<file path="config.mk">
export PLATFORM = asap7
export DESIGN_NAME = key_watchdog
export DESIGN_NICKNAME = d
export VERILOG_FILES = /design/src/rtl/key_watchdog_pkg.sv /design/src/rtl/key_watchdog_shift.sv /design/src/rtl/key_watchdog.sv
export SDC_FILE = /design/constraint.sdc
export NUM_CORES = 1
export LEC_CHECK = 0
export BUFFER_PORTS_ARGS = -buffer_cell BUFx4_ASAP7_75t_R
export CELL_PAD_IN_SITES_DETAIL_PLACEMENT = 0
export CELL_PAD_IN_SITES_GLOBAL_PLACEMENT = 2
export CORE_ASPECT_RATIO = 1.1
export CORE_MARGIN = 2
export CORE_UTILIZATION = 36
export CORNER = BC
export CTS_BUF_LIST = BUFx16f_ASAP7_75t_R
export DETAILED_ROUTE_END_ITERATION = 10
export GPL_TIMING_DRIVEN = 0
export HOLD_SLACK_MARGIN = 3.0
export PLACE_DENSITY = 0.81
export SETUP_SLACK_MARGIN = 20.0
export SKIP_CTS_REPAIR_TIMING = 1
export SLEW_MARGIN = 20
export SYNTH_ARGS = -nofsm -noshare
export SYNTH_HDL_FRONTEND = slang
export SYNTH_HIERARCHICAL = 1
export SYNTH_MINIMUM_KEEP_SIZE = 0
export SYNTH_SLANG_ARGS = --single-unit
</file>
<file path="constraint.sdc">
# times in ps, capacitances in fF
create_clock -name clk -period 360 [get_ports clk]
set_input_delay 54 -clock clk [delete_from_list [all_inputs] [get_ports clk]]
set_output_delay 54 -clock clk [all_outputs]
set_load 1 [all_outputs]
</file>
<file path="src/rtl/key_watchdog_pkg.sv">
// Shared types and sizing helpers for the key watchdog and its key shifter.
package key_watchdog_pkg;

    typedef enum logic [1:0] {
        ST_RUN   = 2'd0,
        ST_PULSE = 2'd1,
        ST_LOCK  = 2'd2
    } wd_state_t;

    localparam int FAIL_W = 8;

    // Number of bits needed to hold 'value' (at least 1).
    function automatic int binary_width(input int unsigned value);
        int w;
        w = 1;
        while ((value >> w) != 0) begin
            w++;
        end
        return w;
    endfunction

endpackage

</file>
<file path="src/rtl/key_watchdog_shift.sv">
// Serial key collector: MSB-first shift register with bit counter, reporting
// the cycle a frame completes and the first bit that overruns a full frame.
module key_shift
    import key_watchdog_pkg::*;
#(
    parameter int KEY_BITS = 57
) (
    input  logic                clk,
    input  logic                rst,
    input  logic                key_start_i,
    input  logic                key_en_i,
    input  logic                key_bit_i,
    output logic                frame_done_o,
    output logic                over_len_o,
    output logic [KEY_BITS-1:0] frame_word_o
);

    localparam int CW = binary_width(KEY_BITS);

    logic [KEY_BITS-1:0] shift_q, shift_d;
    logic [CW-1:0]       cnt_q, cnt_d;
    logic                ovf_q, ovf_d;

    // frame_done_o and frame_word_o look one step ahead so the parent can
    // register the compare result on the same edge that takes the last bit.
    always_comb begin
        shift_d      = shift_q;
        cnt_d        = cnt_q;
        ovf_d        = ovf_q;
        frame_done_o = 1'b0;
        over_len_o   = 1'b0;
        if (key_start_i) begin
            shift_d = '0;
            cnt_d   = '0;
            ovf_d   = 1'b0;
        end
        if (key_en_i) begin
            if (cnt_d == CW'(KEY_BITS)) begin
                over_len_o = ~ovf_d;
                ovf_d      = 1'b1;
            end else begin
                shift_d      = {shift_d[KEY_BITS-2:0], key_bit_i};
                cnt_d        = cnt_d + CW'(1);
                frame_done_o = (cnt_d == CW'(KEY_BITS));
            end
        end
        frame_word_o = shift_d;
    end

    always_ff @(posedge clk) begin
        if (rst) begin
            shift_q <= '0;
            cnt_q   <= '0;
            ovf_q   <= 1'b0;
        end else begin
            shift_q <= shift_d;
            cnt_q   <= cnt_d;
            ovf_q   <= ovf_d;
        end
    end

endmodule

</file>
<file path="src/rtl/key_watchdog.sv">
// Licence watchdog: accepts a serial key, pulses reset_out on timeout or bad
// key, and locks the design in reset after MAX_FAILS failures.
module key_watchdog
    import key_watchdog_pkg::*;
#(
    parameter int KEY_BITS           = 57,
    parameter int TIMEOUT_CYCLES     = 50000000,
    parameter int RESET_PULSE_CYCLES = 16,
    parameter int MAX_FAILS          = 3
) (
    input  logic                clk,
    input  logic                rst,
    input  logic [KEY_BITS-1:0] id,
    input  logic                id_valid,
    input  logic                key_start,
    input  logic                key_en,
    input  logic                key_bit,
    output logic                key_ok,
    output logic                key_bad,
    output logic                reset_out,
    output logic                locked,
    output logic [FAIL_W-1:0]   fail_count
);

    localparam int TW = binary_width(TIMEOUT_CYCLES - 1);
    localparam int PW = binary_width(RESET_PULSE_CYCLES - 1);

    wd_state_t           state_q;
    logic [TW-1:0]       timer_q;
    logic [PW-1:0]       pulse_q;
    logic [FAIL_W-1:0]   fail_q, fail_d;
    logic                key_ok_q, key_bad_q, reset_out_q, locked_q;

    logic                frame_done, over_len;
    logic [KEY_BITS-1:0] frame_word;
    logic                good_key, bad_key, expire;

    key_shift #(
        .KEY_BITS(KEY_BITS)
    ) u_shift (
        .clk         (clk),
        .rst         (rst),
        .key_start_i (key_start),
        .key_en_i    (key_en),
        .key_bit_i   (key_bit),
        .frame_done_o(frame_done),
        .over_len_o  (over_len),
        .frame_word_o(frame_word)
    );

    always_comb begin
        good_key = frame_done & id_valid & (frame_word == id);
        bad_key  = frame_done & id_valid & (frame_word != id);
        expire   = (timer_q == TW'(TIMEOUT_CYCLES - 1));
        fail_d   = (fail_q >= FAIL_W'(MAX_FAILS)) ? fail_q : fail_q + FAIL_W'(1);
    end

    // An over-length frame is reported as key_bad but is not a failure event.
    always_ff @(posedge clk) begin
        if (rst) begin
            state_q     <= ST_RUN;
            timer_q     <= '0;
            pulse_q     <= '0;
            fail_q      <= '0;
            key_ok_q    <= 1'b0;
            key_bad_q   <= 1'b0;
            reset_out_q <= 1'b0;
            locked_q    <= 1'b0;
        end else begin
            key_ok_q    <= 1'b0;
            key_bad_q   <= 1'b0;
            reset_out_q <= (state_q != ST_RUN);
            locked_q    <= (state_q == ST_LOCK);
            case (state_q)
                ST_RUN: begin
                    if (good_key) begin
                        key_ok_q <= 1'b1;
                        timer_q  <= '0;
                        fail_q   <= '0;
                    end else begin
                        key_bad_q <= bad_key | over_len;
                        if (bad_key | expire) begin
                            fail_q  <= fail_d;
                            timer_q <= '0;
                            pulse_q <= '0;
                            state_q <= (fail_d == FAIL_W'(MAX_FAILS)) ? ST_LOCK : ST_PULSE;
                        end else begin
                            timer_q <= timer_q + TW'(1);
                        end
                    end
                end
                ST_PULSE: begin
                    timer_q <= '0;
                    if (pulse_q == PW'(RESET_PULSE_CYCLES - 1)) begin
                        state_q <= ST_RUN;
                    end else begin
                        pulse_q <= pulse_q + PW'(1);
                    end
                end
                default: begin
                end
            endcase
        end
    end

    assign key_ok     = key_ok_q;
    assign key_bad    = key_bad_q;
    assign reset_out  = reset_out_q;
    assign locked     = locked_q;
    assign fail_count = fail_q;

endmodule

</file>
# After elaboration in Yosys (flattened, before gate mapping)
# Index checks and enable logic that the tools add are counted.
[totals]
word_cells = 74
ff_bits = 108
out_inout_bits = 12
inputBits = 63
[classes]
n_reduce_logical = 9
bitwise = 7
eq_ne = 13
muxes = 29
n_lt_le_gt_ge = 1
add_sub_neg = 4
[op_table]
columns = ["op", "count"]
rows = [
  ["$mux 57", 3],
  ["$eq 57x57->1", 1],
  ["$ne 57x57->1", 1],
  ["$mux 26", 2],
  ["$pmux 26 s2", 1],
  ["$add 26x1->26 const B", 1],
  ["$eq 26x26->1 const B", 1],
  ["$mux 8", 3],
  ["$mux 6", 3],
  ["$eq 6x6->1 const B", 2],
  ["$mux 4", 3],
  ["$add 8x1->8 const B", 1],
  ["$eq 8x2->1 const B", 1],
  ["$ge 8x2->1 const B", 1],
  ["$mux 1", 8],
  ["$mux 2", 4],
  ["$ne 2x2->1 const B", 4],
  ["$pmux 4 s2", 1],
  ["$reduce_and 4->1", 2],
  ["$add 6x1->6 const B", 1],
  ["$reduce_bool 2->1", 3],
  ["$add 4x1->4 const B", 1],
  ["$eq 4x4->1 const B", 1],
  ["$pmux 2 s2", 1],
  ["9 further kinds", 13],
]

# Longest topological paths before layout
# Gate-level depths: netlist of run 1.
[depth]
depth_word = 11
ltp_mapped = 15

# Hierarchy
# Netlist of run 1, hierarchy kept.
[by_module_without_submodules]
columns = ["module", "cells_each", "area_per_inst_um2", "n_inst", "seq_area_each_um2"]
rows = [
  ["key_shift", 506, 61.440, 1, 18.662],
  ["key_watchdog", 317, 40.911, 1, 12.830],
]

# Worst setup path before layout of run 1
# Ideal clock, no wire load.
[synth_timing]
path_type = "flip-flop to flip-flop"
start = "register u_shift.cnt_q[1]"
end = "register key_ok_q (netlist: key_ok)"
path_slack_ps = -14.2
arrival_ps = 359.0
stages_incl_launch_ff = 16
t_required_ps = 344.9
path_cell_list = "DFFHQNx1 -> NAND2x1 -> OR5x1 -> BUFx3 -> OAI21x1 -> BUFx6f -> BUFx6f -> AO21x2 -> XOR2x2 -> OR4x1 -> OR4x1 -> OR5x1 -> OR5x1 -> BUFx6f -> OR3x4 -> INVx1"
[synth_lines]
columns = ["item", "line", "rtl"]
rows = [
  ["start, declared", "key_watchdog_shift.sv:21", "logic [CW-1:0] cnt_q, cnt_d;"],
  ["start signal, assigned", "key_watchdog_shift.sv:57", "cnt_q <= cnt_d;"],
  ["$mux 6", "key_watchdog_shift.sv:32", "if (key_start_i) begin"],
  ["$eq 6x6->1", "key_watchdog_shift.sv:38", "if (cnt_d == CW'(KEY_BITS)) begin"],
  ["$mux 57", "key_watchdog_shift.sv:38", ""],
  ["$mux 57", "key_watchdog_shift.sv:37", "if (key_en_i) begin"],
  ["via frame_word[13]", "key_watchdog.sv:35", "logic [KEY_BITS-1:0] frame_word;"],
  ["$eq 57x57->1", "key_watchdog.sv:52", "good_key = frame_done & id_valid & (frame_word == id);"],
  ["$and 1x1->1", "key_watchdog.sv:52", ""],
  ["$mux 1", "key_watchdog.sv:76", "if (good_key) begin"],
  ["end signal, assigned", "key_watchdog.sv:65", "key_ok_q <= 1'b0;"],
  ["end signal, assigned", "key_watchdog.sv:70", "key_ok_q <= 1'b0;"],
  ["end signal, assigned", "key_watchdog.sv:77", "key_ok_q <= 1'b1;"],
  ["end, declared", "key_watchdog.sv:32", "logic key_ok_q, key_bad_q, reset_out_q, locked_q;"],
]
# The timed path passes the listed nets, and every way through them passes these cells.
# A chain may end at the register's enable or synchronous reset.

# Final worst setup path of run 1
[layout_timing]
start = "register u_shift.cnt_q[2]"
end = "register state_q[0]"
[layout_lines]
columns = ["item", "line", "rtl"]
rows = [
  ["$mux 6 (*)", "key_watchdog_shift.sv:32", ""],
  ["$eq 6x6->1 (*)", "key_watchdog_shift.sv:38", ""],
  ["$mux 57 (*)", "key_watchdog_shift.sv:38", ""],
  ["$mux 57 (*)", "key_watchdog_shift.sv:37", ""],
  ["via frame_word[21]", "key_watchdog.sv:35", ""],
  ["$ne 57x57->1", "key_watchdog.sv:53", "bad_key = frame_done & id_valid & (frame_word != id);"],
  ["$and 1x1->1", "key_watchdog.sv:53", ""],
  ["$or 1x1->1", "key_watchdog.sv:82", "if (bad_key | expire) begin"],
  ["$ne 2x2->1 (no source line)", "--", ""],
  ["$reduce_and 4->1 (no source line) (*)", "--", ""],
  ["end signal, assigned", "key_watchdog.sv:86", "state_q <= (fail_d == FAIL_W'(MAX_FAILS)) ? ST_LOCK : ST_PULSE;"],
  ["end, declared", "key_watchdog.sv:28", "wd_state_t state_q;"],
]
# Mark *: on every way through the listed nets, which the timed path passes. The rest lies on a longest branch.

==> results of run 1 <==
## critical path, cell delays in order, from the launching register on
cell and delay [ps]:
DFFHQNx1 47, NAND2x1 8, OR5x1 38, BUFx6f 19, OAI21x1 21, BUFx6f 24
BUFx6f 17, AO21x2 15, XOR2x2 19, AO221x1 26, OR4x1 27, OR5x1 26
OR5x1 35, BUFx6f 19, OA211x2 26, OA21x2 17
## per-layer routing
metal | GRT usage (%) | share of wire (%) | up-vias
M1 | - | - | 3105
M2 | 15.5 | 41 | 4286
M3 | 13.9 | 49 | 316
M4 | 1.73 | 5.8 | 63
M5 | 2.28 | 3.8 | 0
M6 | 0 | 0 | 0
M7 | 0 | 0 | -
## placed cells by master, fill, tap and decap left out, types with 3 or more instances in the layout
| master | Yosys | layout |
|---|---|---|
| XNOR2x2 | 3 | 3 |
| OAI21x1 | 7 | 7 |
| XOR2x1 | 3 | 3 |
| OR3x1 | 24 | 24 |
| BUFx3 | 2 | 8 |
| AO22x1 | 5 | 5 |
| AOI21x1 | 7 | 7 |
| AO21x1 | 60 | 60 |
| AND3x1 | 18 | 18 |
| OA211x2 | 117 | 117 |
| AO21x2 | 60 | 60 |
| NAND2x1 | 19 | 19 |
| OAI22x1 | 11 | 11 |
| BUFx4 | 0 | 74 |
| AO221x1 | 5 | 5 |
| BUFx16f | 0 | 10 |
| OR4x1 | 25 | 25 |
| INVx1 | 55 | 54 |
| OR2x2 | 7 | 7 |
| BUFx6f | 8 | 9 |
| OA21x2 | 8 | 8 |
| AND2x2 | 73 | 73 |
| DFFHQNx1 | 108 | 107 |
| AO221x2 | 3 | 3 |
| OR5x1 | 12 | 12 |
| XOR2x2 | 41 | 41 |
| NOR2x1 | 70 | 70 |
| BUFx2 | 59 | 58 |
## through the flow
step                cell area (sq um)  util, %  worst slack [ps]  TNS, ps
floorplan                         102        -             -7.80    -49.3
global placement                  114     41.1             -70.0    -1007
detailed placement                114     41.1             -70.3    -1002
CTS                               118     42.8             -50.4     -714
global route                      119     43.1             -42.3     -554
finish                            119     43.1             -35.3     -435
## cell families (layout without fill, tap and decap cells)
| family | after synthesis | count (layout) |
|---|---|---|
| buffers and inverters | 125 | 221 |
| XOR/XNOR | 48 | 48 |
| AO/OA/AOI/OAI | 288 | 288 |
| AND/OR/NAND/NOR | 254 | 254 |
| flip-flops | 108 | 108 |
## power by group through the flow
| stage | Sequential (mW) | Clock, mW | Combinational, mW |
|---|---|---|---|
| finish | 0.457 | 0.471 | 0.117 |
| global placement | 0.471 | 0 | 0.115 |
| CTS | 0.457 | 0.475 | 0.115 |
| global route | 0.457 | 0.488 | 0.122 |
| floorplan | 0.471 | 0 | 0.0719 |
| detailed placement | 0.471 | 0 | 0.114 |
## cell type report
cell class	count	area share (%)
plain buffers	69	4.90
repair buffers	81	6.91
clock inverters	5	1.04
clock buffers	10	2.70
well taps	128	3.14
flip-flops and latches	108	26.5
multi-input cells	590	52.7
inverters	56	2.10
## flip-flops by register name, indices dropped and copies added, names as in the netlist
register and flops:
u_shift/cnt_q 6, timer_q 26, pulse_q 4, key_ok 1, u_shift/shift_q 57, u_shift/ovf_q 1, reset_out 1, state_q 2
fail_count 8, locked 1, key_bad 1
## worst max path at each step
stage | from | to | slack [ps] | depth (start not counted)
after CTS | u_shift/cnt_q[1]$_SDFF_PP0_ | state_q[0]$_SDFFE_PP0P_ | -50 | 15
after global routing | u_shift/cnt_q[2]$_SDFF_PP0_ | key_ok$_SDFF_PP0_ | -42 | 15
final | u_shift/cnt_q[2]$_SDFF_PP0_ | state_q[0]$_SDFFE_PP0P_ | -35 | 15
after global placement | key_start | fail_count[5]$_SDFFE_PP0P_ | -70 | 15
after floorplan | key_start | key_ok$_SDFF_PP0_ | -8 | 14
after detailed placement | key_start | fail_count[4]$_SDFFE_PP0P_ | -70 | 15
==> results by group, run 1 <==
Die
  • Die H: 21.7 um
  • Core box area: 276 sq um
  • Die Wd: 20.1 um
  • I/O Pins: 75
  • Core Rows: 64
  • Initial core utilization: 37.1%
  • Overall die area: 435 sq um

Layout
  • Finished Layout Cells: 1047
  • Area Growth Syn to Fin: 16.2%
  • Register area: 31.5 sq um
  • Multi-input gate area: 62.7 sq um
  • Filler Cells Inserted: 1446
  • Diodes inserted: 0
  • Share of cells above drive strength 1: 52.8%
  • Fin nets: 978

Setup path
  • Crit path required time: 396 ps
  • Worst setup path class: flip-flop to flip-flop
  • Crit-path max FO: 10
  • CP arrival: 431 ps
  • Critical path launch point type: flip-flop
  • CP Capture Type: flip-flop
  • Reg2Reg Capture Point: state_q[0]$_SDFFE_PP0P_
  • Reg2reg setup slack: -35 ps
  • Worst r2r src: u_shift/cnt_q[2]$_SDFF_PP0_
  • Worst Reg-to-Reg Cells: 15

Outcome
  • Outcome: finished with violations
  • Failing checks: negative setup slack

Synth
  • Mapped Avg Cell Area: 0.124 sq um
  • Post-synthesis compound-gate area fraction: 31.1%
  • Fraction of registers with async set/reset: 0%
  • Synthesized cell area: 102 sq um
  • Yosys top cell area share: 30.8%
  • Commonest cells post-synth: 117 x OA211x2, 108 x DFFHQNx1, 73 x AND2x2
  • Yosys cell types: 37
  • Seq/Total Area, Yosys: 30.8%
  • Synth Instances: 823
  • Area contributors post-synth: DFFHQNx1 31%, OA211x2 13%, XOR2x2 6.4%, AND2x2 6.2%, AO21x2 6.0%
  • Yosys top cell by area: DFFHQNx1
  • Area share of xor/xnor cells in the synthesized design: 7.58%
  • Most common cell in the netlist: OA211x2
  • Area share of fa/ha/maj cells after synthesis: 0%
  • Ys flop type: DFFHQNx1
  • Simple-Gate Fraction of Synth Area: 22.6%
  • Syn_nets: 886
  • Ys Warns: 33
  • #FFs+latches synth: 108
  • Largest family of logic cells by synthesized area: compound AO/OA/AOI/OAI gates

Detailed routing
  • Via density: 7.42
  • Drc violations: 0
  • WL M3: 1250 um
  • DR iter-0 viols: 179
  • DRT M2 WL: 1040 um
  • Via count: 7770
  • DRT antenna net count: 0
  • DRT Pass-1 Iters: 4
  • M4 WL: 147 um
  • Average wire per standard cell: 2.42 um
  • Drt total wl: 2540 um

Placed design
  • Dpl cells: 1025
  • DP HPWL: 1990 um
  • GPL Wtd Cong: 0.567
  • I/O Buffers: 74

Run
  • Maxcap violations: 0

Pwr
  • Sw Pwr: 0.269 mW
  • Comb pwr share: 11.2%
  • VDD IR max: 5520 uV
  • Cell Pwr Density: 8780 nW/um^2
  • Net Sw Frac: 25.7%
  • Sequential Power Share: 43.7%
  • Leakage Power: 85.1 nW
  • Total power: 1.05 mW
  • Clk pwr share: 45.1%
  • Pint: 0.776 mW

CTS
  • Clk sink count: 108
  • Root buffer cell: BUFx16f
  • Cts bufs inserted: 9
  • H-tree levels: 3
  • Clock transition at the registers of the reported paths: 12 ps
  • CTS tree: built
  • Clock Latency Late Sink: 41 ps
  • CTS Buffer Depth: 2

STA
  • Max Slew Vio Count: 0
  • Final Hold Violating Endpoints: 0
  • # setup viols final: 16
  • Final period util: 110%
  • Highest clock rate: 2530 MHz
  • Slew @ Worst Pin: 50.9 ps
  • Relative max-transition margin: 84.1%
  • Setup WS post-layout: -35.3 ps
  • Clock period minus worst slack: 395 ps
  • RSZ-0062 raised after global routing: yes
  • Worst Skew: 4.10 ps
  • Final hold slack: 28.3 ps

Worst hold path
  • Hold EP: u_shift/ovf_q$_SDFF_PP0_
  • Hold Path Depth: 2
  • Hold WC Path Type: primary input to flip-flop
  • Hold Path Origin: rst

Global route
  • GRT Residual Overflow: 0
  • First-pass GRT wire length: 3850 um
  • Gr usage total: 6.89%
  • Largest net degree at the start of global routing: 20
  • Vias in the first global route: 7048
Power figures use the tool's default switching activity.
==> inputs of run 2 (changes only) <==
Settings changed: CORE_MARGIN 2 to 1, MAX_ROUTING_LAYER set to M5.
==> results by group, run 2 (same netlist as run 1, synthesis figures left out) <==
Layout
  • Filler Cells Inserted: 1457
  • Finished Layout Cells: 1052
  • Top reg by flops: u_shift/shift_q
  • Diodes inserted: 0
  • Commonest non-fill, non-tap cell in the layout: OA211x2
  • Multi-input gate area: 62.7 sq um
  • Most frequent cells in the layout: 117 x OA211x2, 107 x DFFHQNx1, 74 x BUFx4
  • Register area: 31.5 sq um
  • Util after Layout: 42.4%
  • Area Growth Syn to Fin: 16.6%
  • Share of cells above drive strength 1: 52.9%
  • Max reg flops: 57
  • Fin nets: 980

Pwr
  • Cell Pwr Density: 8710 nW/um^2
  • Comb pwr share: 11.3%
  • Clk pwr share: 44.8%
  • Sequential Power Share: 43.9%
  • Leakage Power: 85.3 nW
  • Total power: 1.04 mW
  • Pint: 0.758 mW
  • Net Sw Frac: 27.1%
  • Sw Pwr: 0.281 mW
  • VDD IR max: 4150 uV

Detailed routing
  • DRT Pass-1 Iters: 4
  • Drc violations: 0
  • M4 WL: 92 um
  • WL M3: 1230 um
  • DRT antenna net count: 0
  • Average wire per standard cell: 2.31 um
  • Via density: 7.37
  • DRT M2 WL: 1040 um
  • Drt total wl: 2430 um
  • DR iter-0 viols: 158
  • Via count: 7751

Run
  • Maxcap violations: 0

Global route
  • GRT Residual Overflow: 0
  • GR peak layer: M2
  • Routing usage on M3: 17.2%
  • First-pass GRT wire length: 3690 um
  • M2 Use GR: 19.3%
  • M4 Track Usage GR: 1.32%
  • Largest net degree at the start of global routing: 22
  • Vias in the first global route: 7011
  • Gr usage total: 10.7%

Die
  • Core Rows: 65
  • Overall die area: 356 sq um
  • Core box area: 281 sq um
  • Die Wd: 18.1 um
  • I/O Pins: 75
  • Die H: 19.7 um
  • Initial core utilization: 36.4%

CTS
  • CTS Buffer Depth: 2
  • Root buffer cell: BUFx16f
  • Clk sink count: 108
  • H-tree levels: 3
  • Clock Latency Late Sink: 43 ps
  • Cts bufs inserted: 9
  • CTS tree: built
  • Clock transition at the registers of the reported paths: 15 ps

Outcome
  • Outcome: finished with violations
  • Failing checks: negative setup slack

STA
  • Max Slew Vio Count: 0
  • Final Hold Violating Endpoints: 0
  • Slew @ Worst Pin: 50.7 ps
  • Setup WS post-layout: -41.9 ps
  • RSZ-0062 raised after global routing: yes
  • Highest clock rate: 2490 MHz
  • Relative max-transition margin: 84.2%
  • Final period util: 112%
  • # setup viols final: 16
  • Final hold slack: 25.8 ps
  • Worst Skew: 7.28 ps
  • Clock period minus worst slack: 402 ps

Setup path
  • WP buf/inv: 4
  • Reg2reg setup slack: -42 ps
  • Worst path top cell family by delay: simple AND/OR/NAND/NOR gates
  • Worst setup path class: flip-flop to flip-flop
  • Reg2Reg Capture Point: state_q[0]$_SDFFE_PP0P_
  • CP arrival: 437 ps
  • Crit-path max FO: 10
  • CP Capture Type: flip-flop
  • CP cell instances: NAND2x1 > OR5x1 > BUFx6f > OAI21x1 > BUFx6f > BUFx6f > AO21x2 > XOR2x2 > AO221x1 > OR4x1 > OR5x1 > OR5x1 > BUFx6f > OA211x2 > OA21x2
  • Worst Reg-to-Reg Cells: 15
  • Crit path required time: 395 ps
  • Critical path launch point type: flip-flop
  • Slowest stage delay, CP: 48 ps
  • CP max-delay cell: DFFHQNx2
  • Worst r2r src: u_shift/cnt_q[1]$_SDFF_PP0_
  • Most used cell, CP: BUFx6f

Placed design
  • DP HPWL: 1890 um
  • GPL Wtd Cong: 0.609
  • Dpl cells: 1027
  • I/O Buffers: 74

Worst hold path
  • Hold Path Origin: rst
  • Hold EP: u_shift/ovf_q$_SDFF_PP0_
  • Hold Path Depth: 2
  • Hold WC Path Type: primary input to flip-flop
-- run 2: changes by cell type in the layout (fill, tap and decap cells not counted) --
| cell | before | now |
|---|---|---|
| BUFx3 | 8 | 9 |
| INVx8 | 0 | 1 |
| BUFx16f | 10 | 9 |
| INVx6 | 1 | 0 |
| CKINVDCx5p33 | 1 | 2 |
| CKINVDCx6p67 | 2 | 0 |
| INVx3 | 1 | 2 |
| CKINVDCx10 | 0 | 2 |
| BUFx6f | 9 | 10 |
-- run 2: stage by stage --
stage | area [sq um] | setup TNS (ps) | worst slack (ps)
after detailed placement | 114 | -1014 | -71.1
after CTS | 118 | -751 | -52.6
after floorplan | 102 | -49.3 | -7.80
after global routing | 119 | -673 | -49.6
after global placement | 114 | -1008 | -70.0
final | 119 | -526 | -41.9
-- run 2: per-layer routing --
metal	up-vias	share of wire (%)
M1	3111	-
M2	4309	43
M3	271	51
M4	60	3.8
M5	0	2.6
M6	0	0
M7	-	0
-- run 2: worst max path at each step --
stage	startpoint	cells after the start	end	slack [ps]
2_1_floorplan	key_start	14	key_ok$_SDFF_PP0_	-8
6_report	u_shift/cnt_q[1]$_SDFF_PP0_	15	state_q[0]$_SDFFE_PP0P_	-42
3_3_place_gp	key_start	15	fail_count[4]$_SDFFE_PP0P_	-70
3_5_place_dp	key_start	15	fail_count[6]$_SDFFE_PP0P_	-71
5_1_grt	u_shift/cnt_q[1]$_SDFF_PP0_	15	state_q[0]$_SDFFE_PP0P_	-50
4_1_cts	u_shift/cnt_q[1]$_SDFF_PP0_	15	state_q[0]$_SDFFE_PP0P_	-53
-- run 2: area by class of cell --
class / instances / area share [%]
repair buffers: 83 / 7.08
multi-input cells: 590 / 52.6
clock buffers: 9 / 2.42
clock inverters: 7 / 1.39
well taps: 130 / 3.18
inverters: 56 / 2.09
plain buffers: 69 / 4.89
flip-flops and latches: 108 / 26.4
-- run 2: power by group through the flow --
stage	Clock, mW	Sequential, mW	Combinational (mW)
6_report	0.465	0.456	0.118
3_3_place_gp	0	0.471	0.115
3_5_place_dp	0	0.471	0.114
4_1_cts	0.470	0.457	0.115
2_1_floorplan	0	0.471	0.0719
5_1_grt	0.484	0.456	0.123
-- run 2: worst reg2reg max path, stage by stage (launching register included) --
cell,delay (ps)
DFFHQNx2,48
NAND2x1,9
OR5x1,38
BUFx6f,18
OAI21x1,24
BUFx6f,25
BUFx6f,17
AO21x2,17
XOR2x2,19
AO221x1,26
OR4x1,27
OR5x1,27
OR5x1,36
BUFx6f,19
OA211x2,28
OA21x2,17
==> inputs of run 3 (changes only) <==
--- a/config.mk
+++ b/config.mk
@@ -20,2 +20,3 @@
 export PLACE_DENSITY = 0.81
+export REMOVE_ABC_BUFFERS = 1
 export SETUP_SLACK_MARGIN = 20.0
==> constraint.sdc (replaced) <==
# times in ps, capacitances in fF
create_clock -name clk -period 360 [get_ports clk]
set_input_delay 0 -clock clk [delete_from_list [all_inputs] [get_ports clk]]
set_output_delay 0 -clock clk [all_outputs]
set_load 1 [all_outputs]
==> results by group, run 3 (same netlist as run 1, synthesis figures left out) <==
STA
  • Final period util: 121%
  • Highest clock rate: 2300 MHz
  • Worst Skew: 5.69 ps
  • Relative max-transition margin: 29.0%
  • Final Hold Violating Endpoints: 0
  • Max Slew Vio Count: 0
  • Clock period minus worst slack: 434 ps
  • Final hold slack: 4.90 ps
  • Slew @ Worst Pin: 227 ps
  • RSZ-0062 raised after global routing: yes
  • Setup WS post-layout: -74.1 ps
  • # setup viols final: 16

Detailed routing
  • DRT Pass-1 Iters: 4
  • Drt total wl: 2490 um
  • Drc violations: 0
  • Via count: 7831
  • DR iter-0 viols: 223
  • Via density: 7.63
  • DRT antenna net count: 0
  • Average wire per standard cell: 2.42 um

Die
  • Die H: 19.7 um
  • Die Wd: 18.1 um
  • Core Rows: 65
  • Overall die area: 356 sq um
  • Initial core utilization: 36.4%
  • I/O Pins: 75
  • Core box area: 281 sq um

Layout
  • Util after Layout: 42.4%
  • Share of cells above drive strength 1: 51.8%
  • Commonest non-fill, non-tap cell in the layout: OA211x2
  • Diodes inserted: 0
  • Top reg by flops: u_shift/shift_q
  • Most frequent cells in the layout: 117 x OA211x2, 106 x DFFHQNx1, 76 x BUFx4
  • Post-Layout Inst Area: 119 sq um
  • Fin nets: 955
  • Max reg flops: 57
  • Area Growth Syn to Fin: 16.5%

Global route
  • Vias in the first global route: 6899
  • First-pass GRT wire length: 3530 um
  • GRT Residual Overflow: 0
  • Largest net degree at the start of global routing: 122
  • Gr usage total: 9.91%

Setup path
  • CP arrival: 468 ps
  • Worst r2r src: u_shift/cnt_q[1]$_SDFF_PP0_
  • Crit path required time: 393 ps
  • Worst setup path class: flip-flop to flip-flop
  • Crit path from: u_shift/cnt_q[1]$_SDFF_PP0_
  • Reg2reg setup slack: -74 ps
  • CP Capture Type: flip-flop
  • Crit-path max FO: 8
  • Critical path launch point type: flip-flop

Outcome
  • Outcome: finished with violations
  • Failing checks: negative setup slack

Run
  • Maxcap violations: 0

Pwr
  • Leakage Power: 88.3 nW
  • VDD IR max: 5760 uV
  • Cell Pwr Density: 8790 nW/um^2

CTS
  • Cts bufs inserted: 9
  • Clock Latency Late Sink: 41 ps
  • Clk sink count: 108
  • CTS tree: built
  • H-tree levels: 3
  • Root buffer cell: BUFx16f
  • Clock transition at the registers of the reported paths: 12 ps
  • CTS Buffer Depth: 2

Placed design
  • I/O Buffers: 74
  • GPL Wtd Cong: 0.640
  • Post-DP Area: 110 sq um
  • DP HPWL: 1530 um

Worst hold path
  • Hold WC Path Type: primary input to flip-flop
  • Hold Path Origin: rst
-- run 3: cell types whose count changed in the layout (fill, tap and decap cells not counted), sizes merged --
cell | before | now
OR5 | 12 | 15
CKINVDC | 4 | 1
BUF | 161 | 135
-- run 3: cell type report --
class                           count  area, sq um
Fill cell                        1436          162
Multi-Input combinational cell    593         63.2
Sequential cell                   108         31.5
Timing Repair Buffer              124         14.1
Tap cell                          130         3.79
Clock buffer                       11         3.53
Inverter                           56         2.51
Clock inverter                      4        0.539
-- run 3: worst paths after layout --
kind,to,cells after the start
worst max-delay path,state_q[0]$_SDFFE_PP0P_,15
worst min-delay path,key_ok$_SDFF_PP0_,4
worst max register to register,state_q[0]$_SDFFE_PP0P_,15
worst min register to register,timer_q[23]$_SDFFE_PP0P_,1
-- run 3: metal layers --
layer  vias up  wire [um]  GRT usage (%)
M1        3070          -              -
M4          40        149           1.69
M7           -          0              -
M5           0         45           1.54
M2        4402       1060           18.5
M6           0          0              -
M3         319       1230           15.2
-- run 3: worst max-delay path, cell delays in order, from the launching register on --
cell,delay (ps)
DFFHQNx2,52
NAND2x2,8
OR5x2,50
BUFx16f,22
OAI21x1,17
BUFx6f,21
BUFx12f,14
BUFx4f,15
AO21x2,16
XOR2x2,19
AO221x1,25
OR4x1,24
OR5x1,38
OR5x2,43
OA211x2,33
OA21x2,17
-- run 3: where the power goes --
group	leakage (nW)	switching [mW]	internal, mW	total (mW)
sequential	17.9	0.00348	0.455	0.459
clock	3.82	0.191	0.284	0.475
combinational	66.6	0.0599	0.0552	0.115
-- run 3: metrics by stage --
step	cells	setup WS [ps]	total power, mW	setup TNS [ps]
2_1_floorplan	754	-405	0.516	-20365
3_3_place_gp	958	-648	0.568	-40102
3_5_place_dp	968	-213	0.575	-3462
4_1_cts	983	-175	1.04	-2621
5_1_grt	1026	-79.2	1.07	-1060
6_report	1026	-74.1	1.05	-960
